This run uses the ASAP7 PDK with modified .lib files. The gates' delay, capacitance and power values were changed, so the results differ from those of the original ASAP7. The other PDK files (.lef, .gds, wire RC) are unchanged.

<file path="config.mk">
export PLATFORM = asap7
export DESIGN_NAME = adc_serial_sampler
export DESIGN_NICKNAME = d
export VERILOG_FILES = /design/src/rtl/adc_serial_sampler_pkg.sv /design/src/rtl/adc_sclk_div.sv /design/src/rtl/adc_serial_sampler.sv
export SDC_FILE = /design/constraint.sdc
export NUM_CORES = 1
export LEC_CHECK = 0
export BUFFER_PORTS_ARGS = -buffer_cell BUFx2_ASAP7_75t_R
export CORE_ASPECT_RATIO = 0.75
export CORE_MARGIN = 1.5
export CORE_UTILIZATION = 65
export CORNER = TC
export CTS_BUF_LIST = BUFx8_ASAP7_75t_R
export DETAILED_ROUTE_END_ITERATION = 10
export PLACE_DENSITY = 0.86
export SETUP_SLACK_MARGIN = 50.0
export SYNTH_ARGS = -nofsm -noshare
export SYNTH_HDL_FRONTEND = slang
export SYNTH_HIERARCHICAL = 1
export SYNTH_MINIMUM_KEEP_SIZE = 0
export SYNTH_SLANG_ARGS = --single-unit
export TC_NLDM_LIB_FILES = /design/modified/asap7sc7p5t_AO_RVT_TT_nldm_211120.lib /design/modified/asap7sc7p5t_INVBUF_RVT_TT_nldm_220122.lib /design/modified/asap7sc7p5t_OA_RVT_TT_nldm_211120.lib /design/modified/asap7sc7p5t_SIMPLE_RVT_TT_nldm_211120.lib /design/modified/asap7sc7p5t_SEQ_RVT_TT_nldm_220123.lib
</file>
<file path="constraint.sdc">
# times in ps, capacitances in fF
create_clock -name clk -period 940 [get_ports clk]
set_input_delay 141 -clock clk [delete_from_list [all_inputs] [get_ports clk]]
set_output_delay 141 -clock clk [all_outputs]
set_load 5 [all_outputs]
</file>
<file path="src/rtl/adc_serial_sampler_pkg.sv">
// Shared types and frame helpers for the AD7476-class serial ADC sampler.
// Holds the FSM state enum, default frame constants and the frame-length function.
package adc_serial_sampler_pkg;

   typedef enum logic [2:0] {
      ST_IDLE,
      ST_SETUP,
      ST_SHIFT,
      ST_DONE,
      ST_WAIT
   } adc_state_e;

   localparam int ADC_INPUT_BITS = 12;
   localparam int ADC_LEAD_BITS  = 4;
   localparam int ADC_FRAME_BITS = ADC_INPUT_BITS + ADC_LEAD_BITS;

   // clk cycles from cs_n fall to the end of the last sclk high phase
   function automatic int adc_frame_len(input int t_setup,
                                        input int clk_div,
                                        input int frame_bits);
      return t_setup + 2 * clk_div * frame_bits;
   endfunction

endpackage

</file>
<file path="src/rtl/adc_sclk_div.sv">
// SCLK phase generator for the serial ADC frame: low/high phases of CLK_DIV clk
// cycles each, capture strobe, bit-done pulse and bit counter over FRAME_BITS bits.
// Ports: clk, rst_n (sync, active-low), en_i (SHIFT state), start_i (SHIFT begins
// next cycle), sclk_o (registered, idles high), capture_o, bit_done_o, last_bit_o.
module adc_sclk_div
   import adc_serial_sampler_pkg::*;
#(
   parameter int CLK_DIV    = 2,
   parameter int FRAME_BITS = ADC_FRAME_BITS
) (
   input  logic clk,
   input  logic rst_n,
   input  logic en_i,
   input  logic start_i,
   output logic sclk_o,
   output logic capture_o,
   output logic bit_done_o,
   output logic last_bit_o
);

   localparam int DW = $clog2(CLK_DIV + 1);
   localparam int BW = $clog2(FRAME_BITS + 1);
   localparam logic [DW-1:0] DIV_LAST = DW'(CLK_DIV - 1);
   localparam logic [BW-1:0] BIT_LAST = BW'(FRAME_BITS - 1);

   logic [DW-1:0] div_q, div_d;
   logic [BW-1:0] bit_q, bit_d;
   logic          phase_q, phase_d;
   logic          sclk_q, sclk_d;
   logic          tick;

   always_comb begin
      tick       = (div_q == DIV_LAST);
      capture_o  = en_i & ~phase_q & tick;
      bit_done_o = en_i & phase_q & tick;
      last_bit_o = (bit_q == BIT_LAST);
      div_d      = div_q;
      bit_d      = bit_q;
      phase_d    = phase_q;
      if (!en_i) begin
         div_d   = '0;
         bit_d   = '0;
         phase_d = 1'b0;
      end else if (tick) begin
         div_d   = '0;
         phase_d = ~phase_q;
         if (phase_q) bit_d = bit_q + 1'b1;
      end else begin
         div_d = div_q + 1'b1;
      end
      // sclk is registered: look one cycle ahead so it falls with SHIFT entry
      // and returns high after the final high phase without a glitch.
      if (start_i) begin
         sclk_d = 1'b0;
      end else if (en_i && !(bit_done_o && last_bit_o)) begin
         sclk_d = phase_d;
      end else begin
         sclk_d = 1'b1;
      end
   end

   always_ff @(posedge clk) begin
      if (!rst_n) begin
         div_q   <= '0;
         bit_q   <= '0;
         phase_q <= 1'b0;
         sclk_q  <= 1'b1;
      end else begin
         div_q   <= div_d;
         bit_q   <= bit_d;
         phase_q <= phase_d;
         sclk_q  <= sclk_d;
      end
   end

   assign sclk_o = sclk_q;

endmodule

</file>
<file path="src/rtl/adc_serial_sampler.sv">
// Periodic master for a 12-bit AD7476-class serial ADC: drives cs_n/sclk, shifts
// in adc_sdata MSB first, presents sample with an adc_complete strobe and flags
// nonzero leading bits on frame_err. Optional ADC_SAMPLER_AVG_EN averages
// 2^AVG_LOG2 frames per published sample.
// Ports: clk, rst_n (sync, active-low), en, adc_sdata -> adc_cs_n, adc_sclk,
// sample[INPUT_BIT_WIDTH], adc_complete, frame_err.
module adc_serial_sampler
   import adc_serial_sampler_pkg::*;
#(
   parameter int INPUT_BIT_WIDTH  = ADC_INPUT_BITS,
   parameter int FRAME_BITS       = ADC_FRAME_BITS,
   parameter int CLK_DIV          = 2,
   parameter int T_SETUP          = 2,
   parameter int T_QUIET          = 4,
   parameter int PERIOD_BIT_WIDTH = 21,
   parameter int SAMPLE_PERIOD    = 1000,
   parameter int COMPLETE_HOLD    = 4,
   parameter int AVG_LOG2         = 2
) (
   input  logic                       clk,
   input  logic                       rst_n,
   input  logic                       en,
   input  logic                       adc_sdata,
   output logic                       adc_cs_n,
   output logic                       adc_sclk,
   output logic [INPUT_BIT_WIDTH-1:0] sample,
   output logic                       adc_complete,
   output logic                       frame_err
);

   localparam int PW = PERIOD_BIT_WIDTH;
   localparam int FRAME_LEN = adc_frame_len(T_SETUP, CLK_DIV, FRAME_BITS);
   localparam int MIN_PERIOD = FRAME_LEN + T_QUIET;
   // short periods stretch to back-to-back operation
   localparam int EFF_PERIOD =
      (SAMPLE_PERIOD > MIN_PERIOD) ? SAMPLE_PERIOD : MIN_PERIOD;
   localparam logic [PW-1:0] PER_LAST = PW'(EFF_PERIOD - 1);
   localparam logic [PW-1:0] PER_MAX  = '1;
   localparam int TW = $clog2(T_SETUP + 1);
   localparam logic [TW-1:0] SETUP_LAST = TW'(T_SETUP - 1);
   localparam int HW = $clog2(COMPLETE_HOLD + 1);
   localparam logic [HW-1:0] HOLD_LAST = HW'(COMPLETE_HOLD - 1);

   adc_state_e                 state_q;
   logic                       cs_n_q;
   logic [INPUT_BIT_WIDTH-1:0] sample_q;
   logic                       cmpl_q;
   logic [HW-1:0]              hold_q;
   logic                       ferr_q;
   logic [PW-1:0]              per_q;
   logic [TW-1:0]              tcnt_q;
   logic [FRAME_BITS-1:0]      shreg_q;

   logic shift_en;
   logic setup_end;
   logic capture;
   logic bit_done;
   logic last_bit;
   logic lead_nz;

`ifdef ADC_SAMPLER_AVG_EN
   localparam int ACC_W = INPUT_BIT_WIDTH + AVG_LOG2;
   localparam logic [AVG_LOG2-1:0] GRP_LAST = '1;
   logic [ACC_W-1:0]    acc_q;
   logic [ACC_W-1:0]    acc_sum;
   logic [AVG_LOG2-1:0] grp_q;

   always_comb begin
      acc_sum = acc_q + ACC_W'(shreg_q[INPUT_BIT_WIDTH-1:0]);
   end
`else
   // averaging depth only matters to the averaging build
   localparam int unused_avg_log2 = AVG_LOG2;
`endif

   assign shift_en  = (state_q == ST_SHIFT);
   assign setup_end = (state_q == ST_SETUP) && (tcnt_q == SETUP_LAST);
   assign lead_nz   = (shreg_q[FRAME_BITS-1:INPUT_BIT_WIDTH] != '0);

   adc_sclk_div #(
      .CLK_DIV   (CLK_DIV),
      .FRAME_BITS(FRAME_BITS)
   ) u_div (
      .clk       (clk),
      .rst_n     (rst_n),
      .en_i      (shift_en),
      .start_i   (setup_end),
      .sclk_o    (adc_sclk),
      .capture_o (capture),
      .bit_done_o(bit_done),
      .last_bit_o(last_bit)
   );

   always_ff @(posedge clk) begin
      if (!rst_n) begin
         state_q  <= ST_IDLE;
         cs_n_q   <= 1'b1;
         sample_q <= '0;
         cmpl_q   <= 1'b0;
         hold_q   <= '0;
         ferr_q   <= 1'b0;
         per_q    <= '0;
         tcnt_q   <= '0;
         shreg_q  <= '0;
`ifdef ADC_SAMPLER_AVG_EN
         acc_q    <= '0;
         grp_q    <= '0;
`endif
      end else begin
         ferr_q <= 1'b0;
         if (per_q != PER_MAX) per_q <= per_q + 1'b1;
         if (cmpl_q) begin
            if (hold_q == '0) cmpl_q <= 1'b0;
            else              hold_q <= hold_q - 1'b1;
         end
         if (capture) shreg_q <= {shreg_q[FRAME_BITS-2:0], adc_sdata};
         unique case (state_q)
            ST_IDLE: begin
               if (en) begin
                  state_q <= ST_SETUP;
                  cs_n_q  <= 1'b0;
                  per_q   <= '0;
                  tcnt_q  <= '0;
               end
            end
            ST_SETUP: begin
               if (setup_end) state_q <= ST_SHIFT;
               else           tcnt_q  <= tcnt_q + 1'b1;
            end
            ST_SHIFT: begin
               if (bit_done && last_bit) begin
                  state_q <= ST_DONE;
                  cs_n_q  <= 1'b1;
               end
            end
            ST_DONE: begin
               state_q <= ST_WAIT;
               ferr_q  <= lead_nz;
`ifdef ADC_SAMPLER_AVG_EN
               if (grp_q == GRP_LAST) begin
                  sample_q <= acc_sum[ACC_W-1:AVG_LOG2];
                  cmpl_q   <= 1'b1;
                  hold_q   <= HOLD_LAST;
                  acc_q    <= '0;
                  grp_q    <= '0;
               end else begin
                  acc_q <= acc_sum;
                  grp_q <= grp_q + 1'b1;
               end
`else
               sample_q <= shreg_q[INPUT_BIT_WIDTH-1:0];
               cmpl_q   <= 1'b1;
               hold_q   <= HOLD_LAST;
`endif
            end
            ST_WAIT: begin
               if (!en) begin
                  state_q <= ST_IDLE;
`ifdef ADC_SAMPLER_AVG_EN
                  acc_q   <= '0;
                  grp_q   <= '0;
`endif
               end else if (per_q >= PER_LAST) begin
                  state_q <= ST_SETUP;
                  cs_n_q  <= 1'b0;
                  per_q   <= '0;
                  tcnt_q  <= '0;
               end
            end
            default: state_q <= ST_IDLE;
         endcase
      end
   end

   assign adc_cs_n     = cs_n_q;
   assign sample       = sample_q;
   assign adc_complete = cmpl_q;
   assign frame_err    = ferr_q;

endmodule
</file>
<file path="asap7_excerpts/config.mk">
# From asap7/config.mk (excerpt)
# The design's config.mk overrides what is set with ?=.
export DONT_USE_CELLS          = *x1p*_ASAP7* *xp*_ASAP7*
export DONT_USE_CELLS          += SDF* ICG*
export IO_PLACER_H             ?= M4
export IO_PLACER_V             ?= M5
export MIN_ROUTING_LAYER       ?= M2
export MIN_CLK_ROUTING_LAYER   ?= M4
export MAX_ROUTING_LAYER       ?= M7
</file>
<file path="asap7_excerpts/tech.lef">
# From asap7/lef/asap7_tech_1x_201209.lef (excerpt)
LAYER M1
  TYPE ROUTING ;
  DIRECTION VERTICAL ;
  PITCH 0.036 ;
  WIDTH 0.018 ;
END M1
LAYER M2
  TYPE ROUTING ;
  DIRECTION HORIZONTAL ;
  WIDTH 0.018 ;
  PITCH 0.045 0.036 ;
END M2
LAYER M3
  TYPE ROUTING ;
  DIRECTION VERTICAL ;
  PITCH 0.036 ;
  WIDTH 0.018 ;
END M3
LAYER M4
  TYPE ROUTING ;
  DIRECTION HORIZONTAL ;
  PITCH 0.048 ;
  WIDTH 0.024 ;
END M4
LAYER M5
  TYPE ROUTING ;
  DIRECTION VERTICAL ;
  PITCH 0.048 ;
  WIDTH 0.024 ;
END M5
LAYER M6
  TYPE ROUTING ;
  DIRECTION HORIZONTAL ;
  PITCH 0.064 ;
  WIDTH 0.032 ;
END M6
LAYER M7
  TYPE ROUTING ;
  DIRECTION VERTICAL ;
  PITCH 0.064 ;
  WIDTH 0.032 ;
  TYPE ROUTING ;
  DIRECTION VERTICAL ;
END M7
# From asap7/lef/asap7sc7p5t_28_R_1x_220121a.lef (excerpt)
SITE asap7sc7p5t
  CLASS CORE ;
  SIZE 0.054 BY 0.270 ;
END asap7sc7p5t
</file>
<file path="asap7_excerpts/setRC.tcl">
# From asap7/setRC.tcl (excerpt)
# Resistance in kohm and capacitance in fF, per um of wire. Final timing uses extracted values instead.
set_layer_rc -layer M2 -resistance 4.62311E-02 -capacitance 1.84542E-01
set_layer_rc -layer M3 -resistance 3.63251E-02 -capacitance 1.53955E-01
set_layer_rc -layer M4 -resistance 2.03083E-02 -capacitance 1.89434E-01
set_layer_rc -layer M5 -resistance 1.93005E-02 -capacitance 1.71593E-01
set_layer_rc -layer M6 -resistance 1.18619E-02 -capacitance 1.76146E-01
set_layer_rc -layer M7 -resistance 1.25311E-02 -capacitance 1.47030E-01
set_wire_rc -signal -resistance 3.23151E-02 -capacitance 1.73323E-01
set_wire_rc -clock -resistance 5.13971E-02 -capacitance 1.44549E-01
</file>
<file path="asap7_excerpts/modified/cells.lib">
/* Modified .lib (not the original ASAP7 values) */
/* An excerpt, not the whole library; the values are the modified ones that the flow read. It holds,
   for a selection of cell families, the type with the most total area after synthesis of the first
   run. It also covers part of the worst setup path after synthesis of the first run. Delay tables
   are given for some arcs of that path, cut to the rows and columns near its slews and loads. Of an
   arc's conditions, only those that set its delay on the path are kept. Further tables are
   examples, with their first few index points only. Units and nominal conditions, the same in each
   file, are given once. Other cells, attributes and tables are omitted. */
/* /design/modified/asap7sc7p5t_AO_RVT_TT_nldm_211120.lib (modified) */
library (asap7sc7p5t_AO_RVT_TT_nldm_211120) {
  delay_model : table_lookup;
  capacitive_load_unit (1,ff);
  leakage_power_unit : "1pW";
  time_unit : "1ps";
  voltage_unit : "1V";
  nom_voltage : 0.7;
  lu_table_template (delay_template_7x7_x1) {
    variable_1 : input_net_transition;
    variable_2 : total_output_net_capacitance;
  }
  cell (AO21x1_ASAP7_75t_R) {
    area : 0.08748;
    leakage_power () {
      value : 111.626;
    }
    pin (Y) {
      direction : output;
      function : "(A1 * A2) + (B)";
      timing () {
        related_pin : "A1";
        timing_sense : positive_unate;
        timing_type : combinational;
        cell_rise (delay_template_7x7_x1) {
          index_1 ("5, 10, 20");
          index_2 ("0.72, 1.44, 2.88");
          values ( \
            "20.5308, 24.5604, 31.8827", \
            "21.895, 25.9227, 33.2383", \
            "24.4009, 28.4328, 35.7633" \
          );
        }
      }
    }
    pin (A1) {
      direction : input;
      capacitance : 0.739513;
    }
    pin (A2) {
      direction : input;
      capacitance : 0.758127;
    }
    pin (B) {
      direction : input;
      capacitance : 0.75908;
    }
  }
}
/* /design/modified/asap7sc7p5t_INVBUF_RVT_TT_nldm_220122.lib (modified) */
library (asap7sc7p5t_INVBUF_RVT_TT_nldm_211120) {
  lu_table_template (delay_template_7x7_x1) {
    variable_1 : input_net_transition;
    variable_2 : total_output_net_capacitance;
  }
  cell (BUFx2_ASAP7_75t_R) {
    area : 0.0729;
    leakage_power () {
      value : 66.8487;
    }
    pin (Y) {
      direction : output;
      function : "A";
      timing () {
        related_pin : "A";
        timing_sense : positive_unate;
        timing_type : combinational;
        cell_rise (delay_template_7x7_x1) {
          index_1 ("10, 20, 40");
          index_2 ("2.88, 5.76, 11.52");
          values ( \
            "20.6677, 26.3942, 37.0962", \
            "23.729, 29.3276, 40.0271", \
            "28.8672, 34.5243, 45.2695" \
          );
        }
        cell_fall (delay_template_7x7_x1) {
          index_1 ("40, 80");
          index_2 ("5.76, 11.52");
          values ( \
            "35.9963, 45.0338", \
            "44.7337, 53.8688" \
          );
        }
      }
    }
    pin (A) {
      direction : input;
      capacitance : 0.65182;
    }
  }
  cell (INVx1_ASAP7_75t_R) {
    area : 0.04374;
    leakage_power () {
      value : 25.0678;
    }
    pin (Y) {
      direction : output;
      function : "!A";
      timing () {
        related_pin : "A";
        timing_sense : negative_unate;
        timing_type : combinational;
        cell_fall (delay_template_7x7_x1) {
          index_1 ("20, 40");
          index_2 ("5.76, 11.52");
          values ( \
            "34.8982, 58.4627", \
            "44.1617, 67.6053" \
          );
        }
      }
    }
    pin (A) {
      direction : input;
      capacitance : 0.929892;
    }
  }
}
/* /design/modified/asap7sc7p5t_OA_RVT_TT_nldm_211120.lib (modified) */
library (asap7sc7p5t_OA_RVT_TT_nldm_211120) {
  lu_table_template (delay_template_7x7_x1) {
    variable_1 : input_net_transition;
    variable_2 : total_output_net_capacitance;
  }
  power_lut_template (power_template_7x7_x1) {
    variable_1 : input_transition_time;
    variable_2 : total_output_net_capacitance;
  }
  cell (OA211x2_ASAP7_75t_R) {
    area : 0.11664;
    leakage_power () {
      value : 82.3919;
    }
    pin (Y) {
      direction : output;
      function : "(A1 * B * C) + (A2 * B * C)";
      timing () {
        related_pin : "C";
        timing_sense : positive_unate;
        timing_type : combinational;
        when : "(A1 * !A2 * B)";
        cell_rise (delay_template_7x7_x1) {
          index_1 ("20, 40, 80");
          index_2 ("1.44, 2.88, 5.76");
          values ( \
            "25.6346, 29.1575, 35.0363", \
            "28.3902, 31.9263, 37.8372", \
            "32.75, 36.3743, 42.3594" \
          );
        }
      }
      internal_power () {
        related_pin : "C";
        when : "(!A1 * A2 * B)";
        rise_power (power_template_7x7_x1) {
          index_1 ("5, 10");
          index_2 ("1.44, 2.88, 5.76");
          values ( \
            "0.114944, 0.11872, 0.123544", \
            "0.11374, 0.117601, 0.122756" \
          );
        }
      }
    }
    pin (A1) {
      direction : input;
      capacitance : 0.502735;
    }
    pin (A2) {
      direction : input;
      capacitance : 0.532415;
    }
    pin (B) {
      direction : input;
      capacitance : 0.405626;
    }
    pin (C) {
      direction : input;
      capacitance : 0.416588;
    }
  }
}
/* /design/modified/asap7sc7p5t_SIMPLE_RVT_TT_nldm_211120.lib (modified) */
library (asap7sc7p5t_SIMPLE_RVT_TT_nldm_211120) {
  lu_table_template (delay_template_7x7_x1) {
    variable_1 : input_net_transition;
    variable_2 : total_output_net_capacitance;
  }
  power_lut_template (power_template_7x7_x1) {
    variable_1 : input_transition_time;
    variable_2 : total_output_net_capacitance;
  }
  cell (AND2x2_ASAP7_75t_R) {
    area : 0.08748;
    leakage_power () {
      value : 89.8716;
    }
    pin (Y) {
      direction : output;
      function : "(A * B)";
    }
    pin (A) {
      direction : input;
      capacitance : 0.613824;
    }
    pin (B) {
      direction : input;
      capacitance : 0.668429;
    }
  }
  cell (AND4x1_ASAP7_75t_R) {
    area : 0.10206;
    pin (Y) {
      direction : output;
      function : "(A * B * C * D)";
      timing () {
        related_pin : "D";
        timing_sense : positive_unate;
        timing_type : combinational;
        cell_rise (delay_template_7x7_x1) {
          index_1 ("20, 40");
          index_2 ("0.72, 1.44, 2.88");
          values ( \
            "31.7348, 35.8465, 42.7531", \
            "34.3096, 38.4757, 45.4064" \
          );
        }
      }
    }
    pin (A) {
      direction : input;
      capacitance : 0.755167;
    }
    pin (B) {
      direction : input;
      capacitance : 0.701702;
    }
    pin (C) {
      direction : input;
      capacitance : 0.697616;
    }
    pin (D) {
      direction : input;
      capacitance : 0.721079;
    }
  }
  cell (NAND2x1_ASAP7_75t_R) {
    area : 0.08748;
    leakage_power () {
      value : 83.0243;
    }
    pin (Y) {
      direction : output;
      function : "(!A) + (!B)";
      timing () {
        related_pin : "A";
        timing_sense : negative_unate;
        timing_type : combinational;
        cell_rise (delay_template_7x7_x1) {
          index_1 ("10, 20, 40, 80");
          index_2 ("0.72, 1.44");
          values ( \
            "16.4458, 20.6094", \
            "21.421, 25.5061", \
            "29.0108, 34.4356", \
            "39.7, 47.3926" \
          );
        }
      }
      internal_power () {
        related_pin : "B";
        rise_power (power_template_7x7_x1) {
          index_1 ("5, 10");
          index_2 ("0.72, 1.44");
          values ( \
            "0.114398, 0.118949", \
            "0.109898, 0.113463" \
          );
        }
      }
    }
    pin (A) {
      direction : input;
      capacitance : 1.18822;
    }
    pin (B) {
      direction : input;
      capacitance : 1.1884;
    }
  }
  cell (NOR2x1_ASAP7_75t_R) {
    area : 0.08748;
    leakage_power () {
      value : 44.3139;
    }
    pin (Y) {
      direction : output;
      function : "(!A * !B)";
      timing () {
        related_pin : "A";
        timing_sense : negative_unate;
        timing_type : combinational;
        cell_rise (delay_template_7x7_x1) {
          index_1 ("5, 10, 20");
          index_2 ("0.72, 1.44");
          values ( \
            "8.16661, 10.6354", \
            "9.48967, 11.9779", \
            "11.5903, 14.3591" \
          );
        }
      }
    }
    pin (A) {
      direction : input;
      capacitance : 0.971319;
    }
    pin (B) {
      direction : input;
      capacitance : 0.986665;
    }
  }
  cell (OR5x1_ASAP7_75t_R) {
    area : 0.11664;
    leakage_power () {
      value : 62.9941;
    }
    pin (Y) {
      direction : output;
      function : "(A) + (B) + (C) + (D) + (E)";
      timing () {
        related_pin : "A";
        timing_sense : positive_unate;
        timing_type : combinational;
        cell_rise (delay_template_7x7_x1) {
          index_1 ("5, 10, 20");
          index_2 ("0.72, 1.44, 2.88");
          values ( \
            "12.9022, 15.4268, 20.0635", \
            "14.2529, 16.7575, 21.3805", \
            "16.8344, 19.3203, 23.9263" \
          );
        }
      }
    }
    pin (A) {
      direction : input;
      capacitance : 0.56316;
    }
    pin (B) {
      direction : input;
      capacitance : 0.511937;
    }
    pin (C) {
      direction : input;
      capacitance : 0.510127;
    }
    pin (D) {
      direction : input;
      capacitance : 0.510813;
    }
    pin (E) {
      direction : input;
      capacitance : 0.551479;
    }
  }
  cell (XNOR2x2_ASAP7_75t_R) {
    area : 0.16038;
    leakage_power () {
      value : 111.172;
    }
    pin (Y) {
      direction : output;
      function : "(A * B) + (!A * !B)";
      timing () {
        related_pin : "A";
        timing_sense : positive_unate;
        timing_type : combinational;
        when : "B";
        cell_rise (delay_template_7x7_x1) {
          index_1 ("5, 10");
          index_2 ("1.44, 2.88");
          values ( \
            "19.6628, 22.9812", \
            "20.6995, 24.0175" \
          );
        }
      }
    }
    pin (A) {
      direction : input;
      capacitance : 1.22555;
    }
    pin (B) {
      direction : input;
      capacitance : 1.18484;
    }
  }
}
/* /design/modified/asap7sc7p5t_SEQ_RVT_TT_nldm_220123.lib (modified) */
library (asap7sc7p5t_SEQ_RVT_TT_nldm_220123) {
  lu_table_template (delay_template_7x7) {
    variable_1 : input_net_transition;
    variable_2 : total_output_net_capacitance;
  }
  power_lut_template (passive_power_template_7x1) {
    variable_1 : input_transition_time;
  }
  cell (DFFHQNx1_ASAP7_75t_R) {
    area : 0.2916;
    leakage_power () {
      value : 142.437;
    }
    pin (QN) {
      direction : output;
      function : "IQN";
      timing () {
        related_pin : "CLK";
        timing_sense : non_unate;
        timing_type : rising_edge;
        cell_rise (delay_template_7x7) {
          index_1 ("5, 10, 20");
          index_2 ("1.44, 2.88, 5.76");
          values ( \
            "39.854, 45.9651, 56.2119", \
            "41.1871, 47.2994, 57.5449", \
            "43.697, 49.8087, 60.055" \
          );
        }
      }
    }
    pin (CLK) {
      direction : input;
      capacitance : 0.560188;
      internal_power () {
        when : "(!D * !QN)";
        fall_power (passive_power_template_7x1) {
          index_1 ("5, 10, 20");
          values ( \
            "0.504977, 0.501956, 0.496765" \
          );
        }
      }
    }
    pin (D) {
      direction : input;
      capacitance : 0.65941;
    }
    ff (IQN,IQNN) {
      clocked_on : "CLK";
      next_state : "!D";
    }
  }
}
</file>
# results with the modified .lib
### The excerpt's cells in the synthesized netlist of the first run

Cells by type
* DFFHQNx1: number 69, total area 20.120 sq um
* OA211x2: number 44, total area 5.132 sq um
* NAND2x1: number 42, total area 3.674 sq um
* INVx1: number 42, total area 1.837 sq um
* AND2x2: number 12, total area 1.050 sq um
* BUFx2: number 13, total area 0.948 sq um
* OR5x1: number 8, total area 0.933 sq um
* AO21x1: number 9, total area 0.787 sq um
* AND4x1: number 7, total area 0.714 sq um
* NOR2x1: number 8, total area 0.700 sq um
* XNOR2x2: number 3, total area 0.481 sq um
* other types (24): number 79, total area 9.127 sq um
* all cells: number 336, total area 45.504 sq um

### Slew, load and delay along the worst setup path after synthesis of the first run

No wires, ideal clock.

* path type: register to register
* launch clock arrival: 0.0 ps

Arc by arc
* DFFHQNx1: arc CLK -> QN, edge in and out rise -> rise, input slew 0.0 ps, load capacitance 5.70 fF, arc delay 54.7 ps, arrival at the output 54.7 ps
* AND2x2: arc B -> Y, edge in and out rise -> rise, input slew 46.4 ps, load capacitance 1.08 fF, arc delay 29.1 ps, arrival at the output 83.7 ps
* AND2x2: arc B -> Y, edge in and out rise -> rise, input slew 11.3 ps, load capacitance 1.97 fF, arc delay 22.6 ps, arrival at the output 106.3 ps
* BUFx2: arc A -> Y, edge in and out rise -> rise, input slew 14.2 ps, load capacitance 6.56 fF, arc delay 29.1 ps, arrival at the output 135.4 ps
* AND4x1: arc D -> Y, edge in and out rise -> rise, input slew 30.1 ps, load capacitance 0.65 fF, arc delay 32.6 ps, arrival at the output 168.0 ps
* BUFx2: arc A -> Y, edge in and out rise -> rise, input slew 14.5 ps, load capacitance 8.71 fF, arc delay 33.2 ps, arrival at the output 201.2 ps
* INVx1: arc A -> Y, edge in and out rise -> fall, input slew 38.7 ps, load capacitance 7.52 fF, arc delay 50.7 ps, arrival at the output 252.0 ps
* BUFx2: arc A -> Y, edge in and out fall -> fall, input slew 69.8 ps, load capacitance 6.31 fF, arc delay 43.4 ps, arrival at the output 295.3 ps
* NAND2x1: arc A -> Y, edge in and out fall -> rise, input slew 25.3 ps, load capacitance 0.42 fF, arc delay 21.5 ps, arrival at the output 316.9 ps
* OA211x2: arc C -> Y, edge in and out rise -> rise, input slew 20.1 ps, load capacitance 0.66 fF, arc delay 23.7 ps, arrival at the output 340.6 ps

* data arrival time: 340.6 ps
* data required time: 925.2 ps
* setup slack: 584.6 ps

# results with the modified .lib
==> results of run 1 <==
[sequential cells by signal, summed over array words and instances, names as in the netlist]
register	cells
adc_complete	1
adc_cs_n	1
frame_err	1
hold_q	3
per_q	21
sample	12
shreg_q	16
state_q	3
tcnt_q	2
u_div/bit_q	5
u_div/div_q	2
u_div/phase_q	1
u_div/sclk_o	1
[power by group]
part	leakage (nW)	internal (mW)	switching [mW]	total [mW]
Sequential	9.37	0.0840	0.00592	0.0900
Clock	1.22	0.0237	0.0366	0.0602
Combinational	18.4	0.0130	0.0236	0.0367
[cells by family (layout without fill, tap and decap cells)]
logic type,Yosys count,count (layout)
simple gates,122,122
compound gates,81,81
flops,69,69
buf+inv,59,77
xor+xnor,5,5
[per-layer routing]
layer | track usage | wire, µm | vias to the layer above
M7 | 0 | 0 | -
M6 | 0 | 0 | 0
M5 | 0.0152 | 15 | 0
M4 | 0.0218 | 54 | 24
M3 | 0.122 | 316 | 140
M2 | 0.164 | 299 | 1569
M1 | - | - | 1196
[how the worst min path moves through the flow]
stage / end / cells after the start / slack, ps
after global routing: per_q[0] / 1 / 62
after detailed placement: per_q[0] / 1 / 60
final: per_q[20] / 2 / 61
after floorplan: per_q[0] / 1 / 58
after CTS: per_q[0] / 1 / 61
after global placement: per_q[0] / 1 / 60
[worst reg2reg max path, stage delays in order, from the launching register on]
cell and delay [ps]:
DFFHQNx1 60, AND2x2 31, AND2x2 38, AND4x1 101, INVx1 127, NAND2x1 57
OA211x2 28
[cell usage after synthesis, types with 2 or more instances]
cell type	n
XOR2x2	2
AND4x1	7
OA21x2	5
AND2x2	12
INVx1	42
OAI21x1	16
AND3x1	12
OR4x1	6
OR5x1	8
NOR2x1	8
OA211x2	44
XNOR2x2	3
AND3x4	3
OR3x1	10
BUFx2	13
DFFHQNx1	69
AO21x1	9
AOI21x1	3
OR2x2	6
NAND2x1	42
NOR3x1	2
[through the flow]
| stage | utilization | instance area (µm²) |
|---|---|---|
| after floorplan | - | 45.5 |
| after global placement | 0.696 | 47.0 |
| after detailed placement | 0.696 | 47.0 |
| after CTS | 0.725 | 48.9 |
| after global routing | 0.725 | 48.9 |
| final | 0.725 | 48.9 |
[layout make-up]
cell class | count | area (µm²)
Clock buffer | 9 | 1.57
Clock inverter | 6 | 0.365
Fill cell | 317 | 18.6
Inverter | 43 | 1.90
Multi-Input combinational cell | 208 | 22.0
Sequential cell | 69 | 20.1
Tap cell | 52 | 1.52
Timing Repair Buffer | 19 | 1.39
==> metrics, run 1 <==
Clk pin slew, worst setup/hold paths=16 ps; CP Capture Type=register; H-tree levels=3; Hold Buf Count CTS=0; total congestion overflow=0; HP Class=register to register; r2r setup slk=between 400 and 500 ps; Startpoint Class=register; core area=between 60 and 70 µm²; RR Endpoint=shreg_q[0]; Distinct cells, synth=35; Cell Rows=26; Initial Utilization=0.674; final-report setup violation count=0; sequential share of the synthesized area=0.442; r2r startpoint=state_q[0]; synth top area cells=DFFHQNx1 44%, OA211x2 11%, NAND2x1 8.1%; # IOs=20; WL per Instance=about 1.7 µm; commonest non-fill, non-tap cells in the layout=69 x DFFHQNx1, 44 x OA211x2, 43 x INVx1; Lkg Pwr=29.0 nW; DR iter-0 viols=about 100; slowest cell on the critical path=INVx1; area leader, netlist=DFFHQNx1; Post-synth ARST share=0; nets=roughly 350; crit path max fanout=17; DIE HEIGHT=a little over 10 µm; Non-Filler Instances=around 410; simple-gate share of the synthesized area=0.264; hold_sp=per_q[20]; synthesized-area fraction occupied by adder cells=0; critical-path cell list=AND2x2 -> AND2x2 -> AND4x1 -> INVx1 -> NAND2x1 -> OA211x2; Slew Viols, Final=0; Synth Flop Type=DFFHQNx1; CTS Root Cell=BUFx8; CP Depth=6; # Max-Cap Violations=0; global-route wire length before repair=1150 µm; CTS Buf Count=9; via-per-instance ratio=7.21; Mapped Cells=about 340; Synth top area share=0.442; setup_tns=0 ps; largest net degree at the start of global routing=48; Worst Clk Skew=between 3 and 4 ps; Synth Net Count=340; # placed instances=391; combinational family with the most area after synthesis=simple AND/OR/NAND/NOR gates; Routed WL=approximately 700 µm; XOR/XNOR Fraction of Synth Area=0.0176; antenna-violating nets left=0; clk sinks=roughly 70; Worst Setup EP=shreg_q[0]; kind of critical path=register to register; Least-Margin Pin Slew=roughly 270 ps; worst slack at placement=491 ps; crit path launch=state_q[0]; Final HPWL DP=around 490 µm; Max Fclk=2.21 GHz; CP top delay family=simple AND/OR/NAND/NOR gates; RSZ-0062 raised after global routing=no; Tot Pwr=between 0.15 and 0.2 mW; FF-to-FF path depth=6; slowest stage delay, CP=126 ps; Area Overhead vs Synth=7.47%; final setup margin=488 ps; n_diodes=0; Synth Cell Area=about 46 µm²; # port buffers=19; hold slack=roughly 60 ps; DR DRC count=0; 1st-pass router iterations=4; vias after detailed routing=around 3000; Compound-Gate Fraction of Synth Area=0.203; CTS resizes=0; Worst Path Arrival=492 ps; Peak VDD IR=0.00175 V; gr usage total=0.0665; Power Density=3820 mW/mm²; post-synthesis register bit count=between 60 and 70; Ys Warns=33; DIE WIDTH=~13 µm; share of cells above drive strength 1=0.328; Longest Clk Path Bufs=2; Mapped Avg Cell Area=0.135 µm²; Bufs and invs on worst path=1; crit-path most repeated cell=AND2x2; vias in the first global route=~2600; GPL Wtd Cong=~0.52; CTS tree=built; CP required=about 1000 ps; most common cell after layout, fill and taps aside=DFFHQNx1; Max-slew headroom=0.166; Final period util=0.481; crit path time final=452 ps; final-report hold violation count=0; Skew-Pair Late Insertion Delay=51 ps; status=finished, final reports clean; number of post-CTS setup repair buffers=0; Total Die Area=130 µm²
Note: power is estimated with default switching activity, not from simulation.
==> run 2: changes to the inputs <==
--- a/config.mk
+++ b/config.mk
@@ -8,11 +8,11 @@
 export BUFFER_PORTS_ARGS = -buffer_cell BUFx2_ASAP7_75t_R
 export CORE_ASPECT_RATIO = 0.75
 export CORE_MARGIN = 1.5
-export CORE_UTILIZATION = 65
+export CORE_UTILIZATION = 62
 export CORNER = TC
 export CTS_BUF_LIST = BUFx8_ASAP7_75t_R
 export DETAILED_ROUTE_END_ITERATION = 10
-export PLACE_DENSITY = 0.86
+export PLACE_DENSITY = 0.83
 export SETUP_SLACK_MARGIN = 50.0
 export SYNTH_ARGS = -nofsm -noshare
 export SYNTH_HDL_FRONTEND = slang
==> constraint.sdc (replaced) <==
# times in ps, capacitances in fF
create_clock -name clk -period 429 [get_ports clk]
set_input_delay 64.35 -clock clk [delete_from_list [all_inputs] [get_ports clk]]
set_output_delay 64.35 -clock clk [all_outputs]
set_load 5 [all_outputs]
# results with the modified .lib
==> run 2 against run 1 <==
  * Non-clock buffer count grew 4
  * Clock power is 120% higher
  * Worst setup slack got worse by 390 ps
  * Largest power group unchanged
  * Sequential power rose by 120%
  * Clock skew down 0.51 ps
  * Global-route usage is 0.26 points lower
  * Combinational power increased by 120%
  * Highest routed layer is now M6
  * Fmax increased by 36%
  * Power grew 120%
  * Cell count grew 1.7%
  * Design area rose by 0.89%
==> metrics, run 2 (synthesis gave the netlist of run 1 again) <==
status=finished, final reports clean (unchanged); kind of critical path=register to register (unchanged); antenna-violating nets left=0 (unchanged); # Max-Cap Violations=0 (unchanged); Lkg Pwr=29.3 nW (was 29.0 nW); Clock power frac=0.324 (was 0.322); DIE WIDTH=12.9 µm (was 12.7 µm); most common cell after layout, fill and taps aside=DFFHQNx1 (unchanged); CTS Buf Count=9 (unchanged); Hold Buf Count CTS=0 (unchanged); Max Fclk=3.02 GHz (was 2.21 GHz); Bufs and invs on worst path=1 (unchanged); RR Endpoint=shreg_q[4] (was shreg_q[0]); Net Sw Power=0.147 mW (was 0.0661 mW); Largest Register=per_q (unchanged); Area Overhead vs Synth=8.43% (was 7.47%); Skew-Pair Late Insertion Delay=51 ps (about the same); hold_sp=adc_sdata (was per_q[20]); Final period util=0.772 (was 0.481); Final HPWL DP=484 µm (was 485 µm); Flop pwr share=0.479 (was 0.481); M2 Track Usage GR=0.159 (was 0.164); final-report hold violation count=0 (unchanged); GR peak layer=M2 (unchanged); commonest non-fill, non-tap cells in the layout=69 x DFFHQNx1, 44 x INVx1, 44 x OA211x2 (was 69 x DFFHQNx1, 44 x OA211x2, 43 x INVx1); Placement Cell Area=47.4 µm² (was 47.0 µm²); GPL Wtd Cong=0.534 (was 0.519); share of cells above drive strength 1=0.334 (was 0.328); vias after detailed routing=2954 (was 2929); total congestion overflow=0 (unchanged); Worst Clk Skew=2.90 ps (was 3.42 ps); Initial Utilization=0.635 (was 0.674); Filler cells=368 (was 317); Cell Rows=27 (was 26); Power Density=8330 mW/mm² (was 3820 mW/mm²); Slew Viols, Final=0 (unchanged); Hold Crit Endpoint=shreg_q[0] (was per_q[20]); gr usage total=0.0639 (was 0.0665); CTS resizes=0 (unchanged); WL per Instance=1.64 µm (was 1.69 µm); Routed WL=679 µm (was 686 µm); Startpoint Class=register (unchanged); crit path time final=331 ps (was 452 ps); slowest cell on the critical path=INVx1 (unchanged); vias in the first global route=2627 (was 2569); r2r startpoint=state_q[0] (unchanged); CTS Root Cell=BUFx8 (unchanged); power share of the combinational group=0.197 (was 0.196); P_int=0.265 mW (was 0.121 mW); # IOs=20 (unchanged); number of post-CTS setup repair buffers=0 (unchanged); FF-to-FF path depth=6 (unchanged); DR iter-0 viols=115 (was 104); global-route wire length before repair=1150 µm (about the same); DR DRC count=0 (unchanged); via-per-instance ratio=7.15 (was 7.21); Tot Pwr=0.411 mW (was 0.187 mW); clk sinks=69 (unchanged); n_diodes=0 (unchanged); final core utilization=0.689 (was 0.725); hold depth=2 (unchanged); H-tree levels=3 (unchanged); HP Class=input port to register (was register to register); nets=358 (was 354); r2r setup slk=98 ps (was 488 ps); Longest Clk Path Bufs=2 (unchanged); DIE HEIGHT=10.4 µm (was 10.2 µm); RSZ-0062 raised after global routing=no (unchanged); core area=71.6 µm² (was 67.5 µm²); Largest register FFs=21 (unchanged); Peak VDD IR=0.00284 V (was 0.00175 V); crit path max fanout=16 (was 17); CTS tree=built (unchanged); fin area=49.3 µm² (was 48.9 µm²); sw frac=0.357 (was 0.354); Worst Path Arrival=371 ps (was 492 ps); CP top delay family=simple AND/OR/NAND/NOR gates (unchanged); CP required=469 ps (was 980 ps); Max-slew headroom=0.452 (was 0.166); final-report setup violation count=0 (unchanged); CP Capture Type=register (unchanged); setup_tns=0 ps (unchanged); Total Die Area=134 µm² (was 130 µm²); critical-path cell list=AND2x2 -> AND2x2 -> AND4x1 -> INVx1 -> NAND2x1 -> OA211x2 (unchanged); M4 Use GR=0.0226 (was 0.0218); 1st-pass router iterations=4 (unchanged); hold slack=44.0 ps (was 60.7 ps); M3 Use GR=0.112 (was 0.122); slowest stage delay, CP=71 ps (was 126 ps); largest net degree at the start of global routing=47 (was 48); Least-Margin Pin Slew=175 ps (was 267 ps); Clk pin slew, worst setup/hold paths=15 ps (was 16 ps); crit-path most repeated cell=AND2x2 (unchanged); # port buffers=19 (unchanged)
run 2: worst max-delay path by stage:
stage / depth (start not counted) / end / from / slack, ps
global placement: 6 / shreg_q[8] / state_q[0] / 105
finish: 6 / shreg_q[4] / state_q[0] / 98
detailed placement: 6 / shreg_q[4] / state_q[0] / 98
global route: 6 / shreg_q[0] / state_q[0] / 87
floorplan: 9 / shreg_q[15] / state_q[0] / 74
CTS: 6 / shreg_q[4] / state_q[0] / 100
run 2: worst register-to-register path, stage by stage, from the launching register on:
cell	delay, ps
DFFHQNx1	60
AND2x2	31
AND2x2	38
AND4x1	42
INVx1	71
NAND2x1	51
OA211x2	28
run 2: stage by stage:
stage	std cells	worst slack [ps]
2_1_floorplan	336	73.6
3_3_place_gp	397	105
3_5_place_dp	397	98.2
4_1_cts	413	100
5_1_grt	413	87.1
6_report	413	97.7
run 2: routing by layer:
metal	share of wire	wire, µm	vias to the layer above
M7	0	0	-
M6	0.0015	1	0
M5	0.018	12	2
M4	0.084	57	18
M3	0.44	300	161
M2	0.45	306	1568
M1	-	-	1205
run 2: area by class of cell:
cell class	instances	area, µm²	share of cell area
Clock buffer	9	1.57	0.0319
Clock inverter	7	0.394	0.00798
Multi-Input combinational cell	208	22.0	0.447
Sequential cell	69	20.1	0.408
Timing Repair Buffer	23	1.74	0.0352
Inverter	43	1.90	0.0384
Tap cell	54	1.57	0.0319
run 2: power by group through the flow:
stage / registers [mW] / clock network, mW / logic [mW]
global route: 0.197 / 0.141 / 0.0849
CTS: 0.197 / 0.134 / 0.0814
floorplan: 0.201 / 0 / 0.0741
global placement: 0.202 / 0 / 0.0802
detailed placement: 0.202 / 0 / 0.0811
finish: 0.197 / 0.133 / 0.0809
==> run 3: changes to the inputs <==
==> constraint.sdc (replaced) <==
# times in ps, capacitances in fF
create_clock -name clk -period 320 [get_ports clk]
set_input_delay 48 -clock clk [delete_from_list [all_inputs] [get_ports clk]]
set_output_delay 48 -clock clk [all_outputs]
set_load 5 [all_outputs]
# results with the modified .lib
==> run 3 against run 2 <==
  * Non-clock buffer count is 11 higher
  * Cell count is 2.7% higher
  * Critical path depth decreased by 1
==> metrics, run 3 (synthesis gave the netlist of run 1 again) <==
status=finished, final reports clean (unchanged); Lkg Pwr=30.8 nW (was 29.3 nW); final-report setup violation count=0 (unchanged); total congestion overflow=0 (unchanged); global-route wire length before repair=1170 µm (was 1150 µm); Worst Path Arrival=306 ps (was 371 ps); 1st-pass router iterations=4 (unchanged); crit path max fanout=18 (was 16); multi-input logic area=22.2 µm² (was 22.0 µm²); core area=71.6 µm² (unchanged); # placed instances=400 (was 397); M2 wire length=326 µm (was 306 µm); slowest stage delay, CP=62 ps (was 71 ps); slowest cell on the critical path=DFFHQNx1 (was INVx1); Final HPWL DP=488 µm (was 484 µm); Max-slew headroom=0.736 (was 0.452); final core utilization=0.707 (was 0.689); CTS Buf Count=9 (unchanged); share of cells above drive strength 1=0.373 (was 0.334); antenna-violating nets left=0 (unchanged); flip-flop and latch area=20.1 µm² (about the same); Power Density=11400 mW/mm² (was 8330 mW/mm²); DR DRC count=0 (unchanged); Longest Clk Path Bufs=2 (unchanged); nets=369 (was 358); Hold Buf Count CTS=0 (unchanged); largest net degree at the start of global routing=36 (was 47); Worst Clk Skew=3.51 ps (was 2.90 ps); n_diodes=0 (unchanged); Final period util=0.827 (was 0.772); # IOs=20 (unchanged); Max Fclk=3.78 GHz (was 3.02 GHz); power share of the combinational group=0.227 (was 0.197); # Max-Cap Violations=0 (unchanged); M2 Track Usage GR=0.165 (was 0.159); critical-path cell list=AND4x1 -> AND5x2 -> AO21x2 -> AND2x4 -> AND3x4 (was AND2x2 -> AND2x2 -> AND4x1 -> INVx1 -> NAND2x1 -> OA211x2); Total Die Area=134 µm² (unchanged); via-per-instance ratio=6.94 (was 7.15); GR peak layer=M2 (unchanged); kind of critical path=register to register (unchanged); M4 WL post-DR=58 µm (was 57 µm); WL per Instance=1.67 µm (was 1.64 µm); vias after detailed routing=2942 (was 2954); Slew Viols, Final=0 (unchanged); most common cell after layout, fill and taps aside=DFFHQNx1 (unchanged); Initial Utilization=0.635 (unchanged); setup_tns=0 ps (unchanged); Tot Pwr=0.577 mW (was 0.411 mW); CTS Root Cell=BUFx8 (unchanged); Cell Rows=27 (unchanged); Routed WL=707 µm (was 679 µm); sw frac=0.366 (was 0.357); HP Class=input port to register (unchanged); Area Overhead vs Synth=11.3% (was 8.43%); DIE HEIGHT=10.4 µm (unchanged); # port buffers=19 (unchanged); crit path time final=265 ps (was 331 ps); Startpoint Class=register (unchanged); Net Sw Power=0.211 mW (was 0.147 mW); RSZ-0062 raised after global routing=yes (was no); CP required=361 ps (was 469 ps); H-tree levels=3 (unchanged); final-report hold violation count=0 (unchanged); Clk pin slew, worst setup/hold paths=16 ps (was 15 ps); Largest Register=per_q (unchanged); M4 Use GR=0.0282 (was 0.0226); Clock power frac=0.325 (was 0.324); M3 WL=310 µm (was 300 µm); commonest non-fill, non-tap cells in the layout=67 x DFFHQNx1, 44 x OA211x2, 42 x NAND2x1 (was 69 x DFFHQNx1, 44 x INVx1, 44 x OA211x2); P_int=0.365 mW (was 0.265 mW); Non-Filler Instances=424 (was 413); GPL Wtd Cong=0.539 (was 0.534); DIE WIDTH=12.9 µm (unchanged); CTS tree=built (unchanged); Skew-Pair Late Insertion Delay=52 ps (was 51 ps); Filler cells=357 (was 368); gr usage total=0.0656 (was 0.0639); Least-Margin Pin Slew=84.5 ps (was 175 ps); Flop pwr share=0.449 (was 0.479); M3 Use GR=0.112 (unchanged); Largest register FFs=21 (unchanged); vias in the first global route=2607 (was 2627); clk sinks=69 (unchanged); CP Capture Type=register (unchanged); DR iter-0 viols=109 (was 115); Peak VDD IR=0.00376 V (was 0.00284 V)
-- run 3: final timing paths --
path / startpoint / end / slack, ps / cells past startpoint
max: per_q[16] / per_q[8] / 55 / 5
min: adc_sdata / shreg_q[0] / 28 / 2
max reg2reg: per_q[16] / per_q[8] / 55 / 5
min reg2reg: per_q[0] / per_q[0] / 61 / 1
-- run 3: final cells by class --
| type | instances | area share |
|---|---|---|
| well taps | 54 | 0.0311 |
| clock inverters | 7 | 0.00950 |
| multi-input cells | 208 | 0.438 |
| repair buffers | 34 | 0.0532 |
| clock buffers | 9 | 0.0311 |
| flip-flops and latches | 69 | 0.398 |
| inverters | 43 | 0.0397 |
-- run 3: what timing repair did --
action / in CTS / in global routing
gates resized for setup: 2 / 1
endpoints found under the setup margin: 12 / 1
pin swaps: 1 / 3
hold endpoints to repair: 0 / 0
setup buffers: 4 / 4
-- run 3: critical path, delay by kind of cell, from the launching register on --
| kind | cells | cell delay [ps] |
|---|---|---|
| AO/OA/AOI/OAI | 1 | 35 |
| AND/OR/NAND/NOR | 4 | 152 |
| flip-flops | 1 | 62 |
-- run 3: routing by layer --
metal	share of wire	vias up
M7	0	-
M4	0.082	18
M6	0	0
M2	0.46	1575
M5	0.017	0
M3	0.44	122
M1	-	1227
-- run 3: power by group through the flow --
stage               Combinational (mW)  Clock [mW]  Sequential, mW
global route                     0.136       0.198           0.259
finish                           0.131       0.187           0.259
floorplan                        0.101           0           0.270
detailed placement               0.116           0           0.269
global placement                 0.114           0           0.269
CTS                              0.125       0.189           0.258
-- run 3: per-stage QoR --
stage | hold WS [ps] | instance area, µm² | worst slack, ps
after CTS | 26.6 | 50.3 | 53.6
after detailed placement | 60.1 | 47.8 | 34.8
final | 27.5 | 50.7 | 55.4
after floorplan | 53.2 | 45.9 | 33.8
after global routing | 25.5 | 50.7 | 48.1
after global placement | 59.8 | 47.8 | 42.1
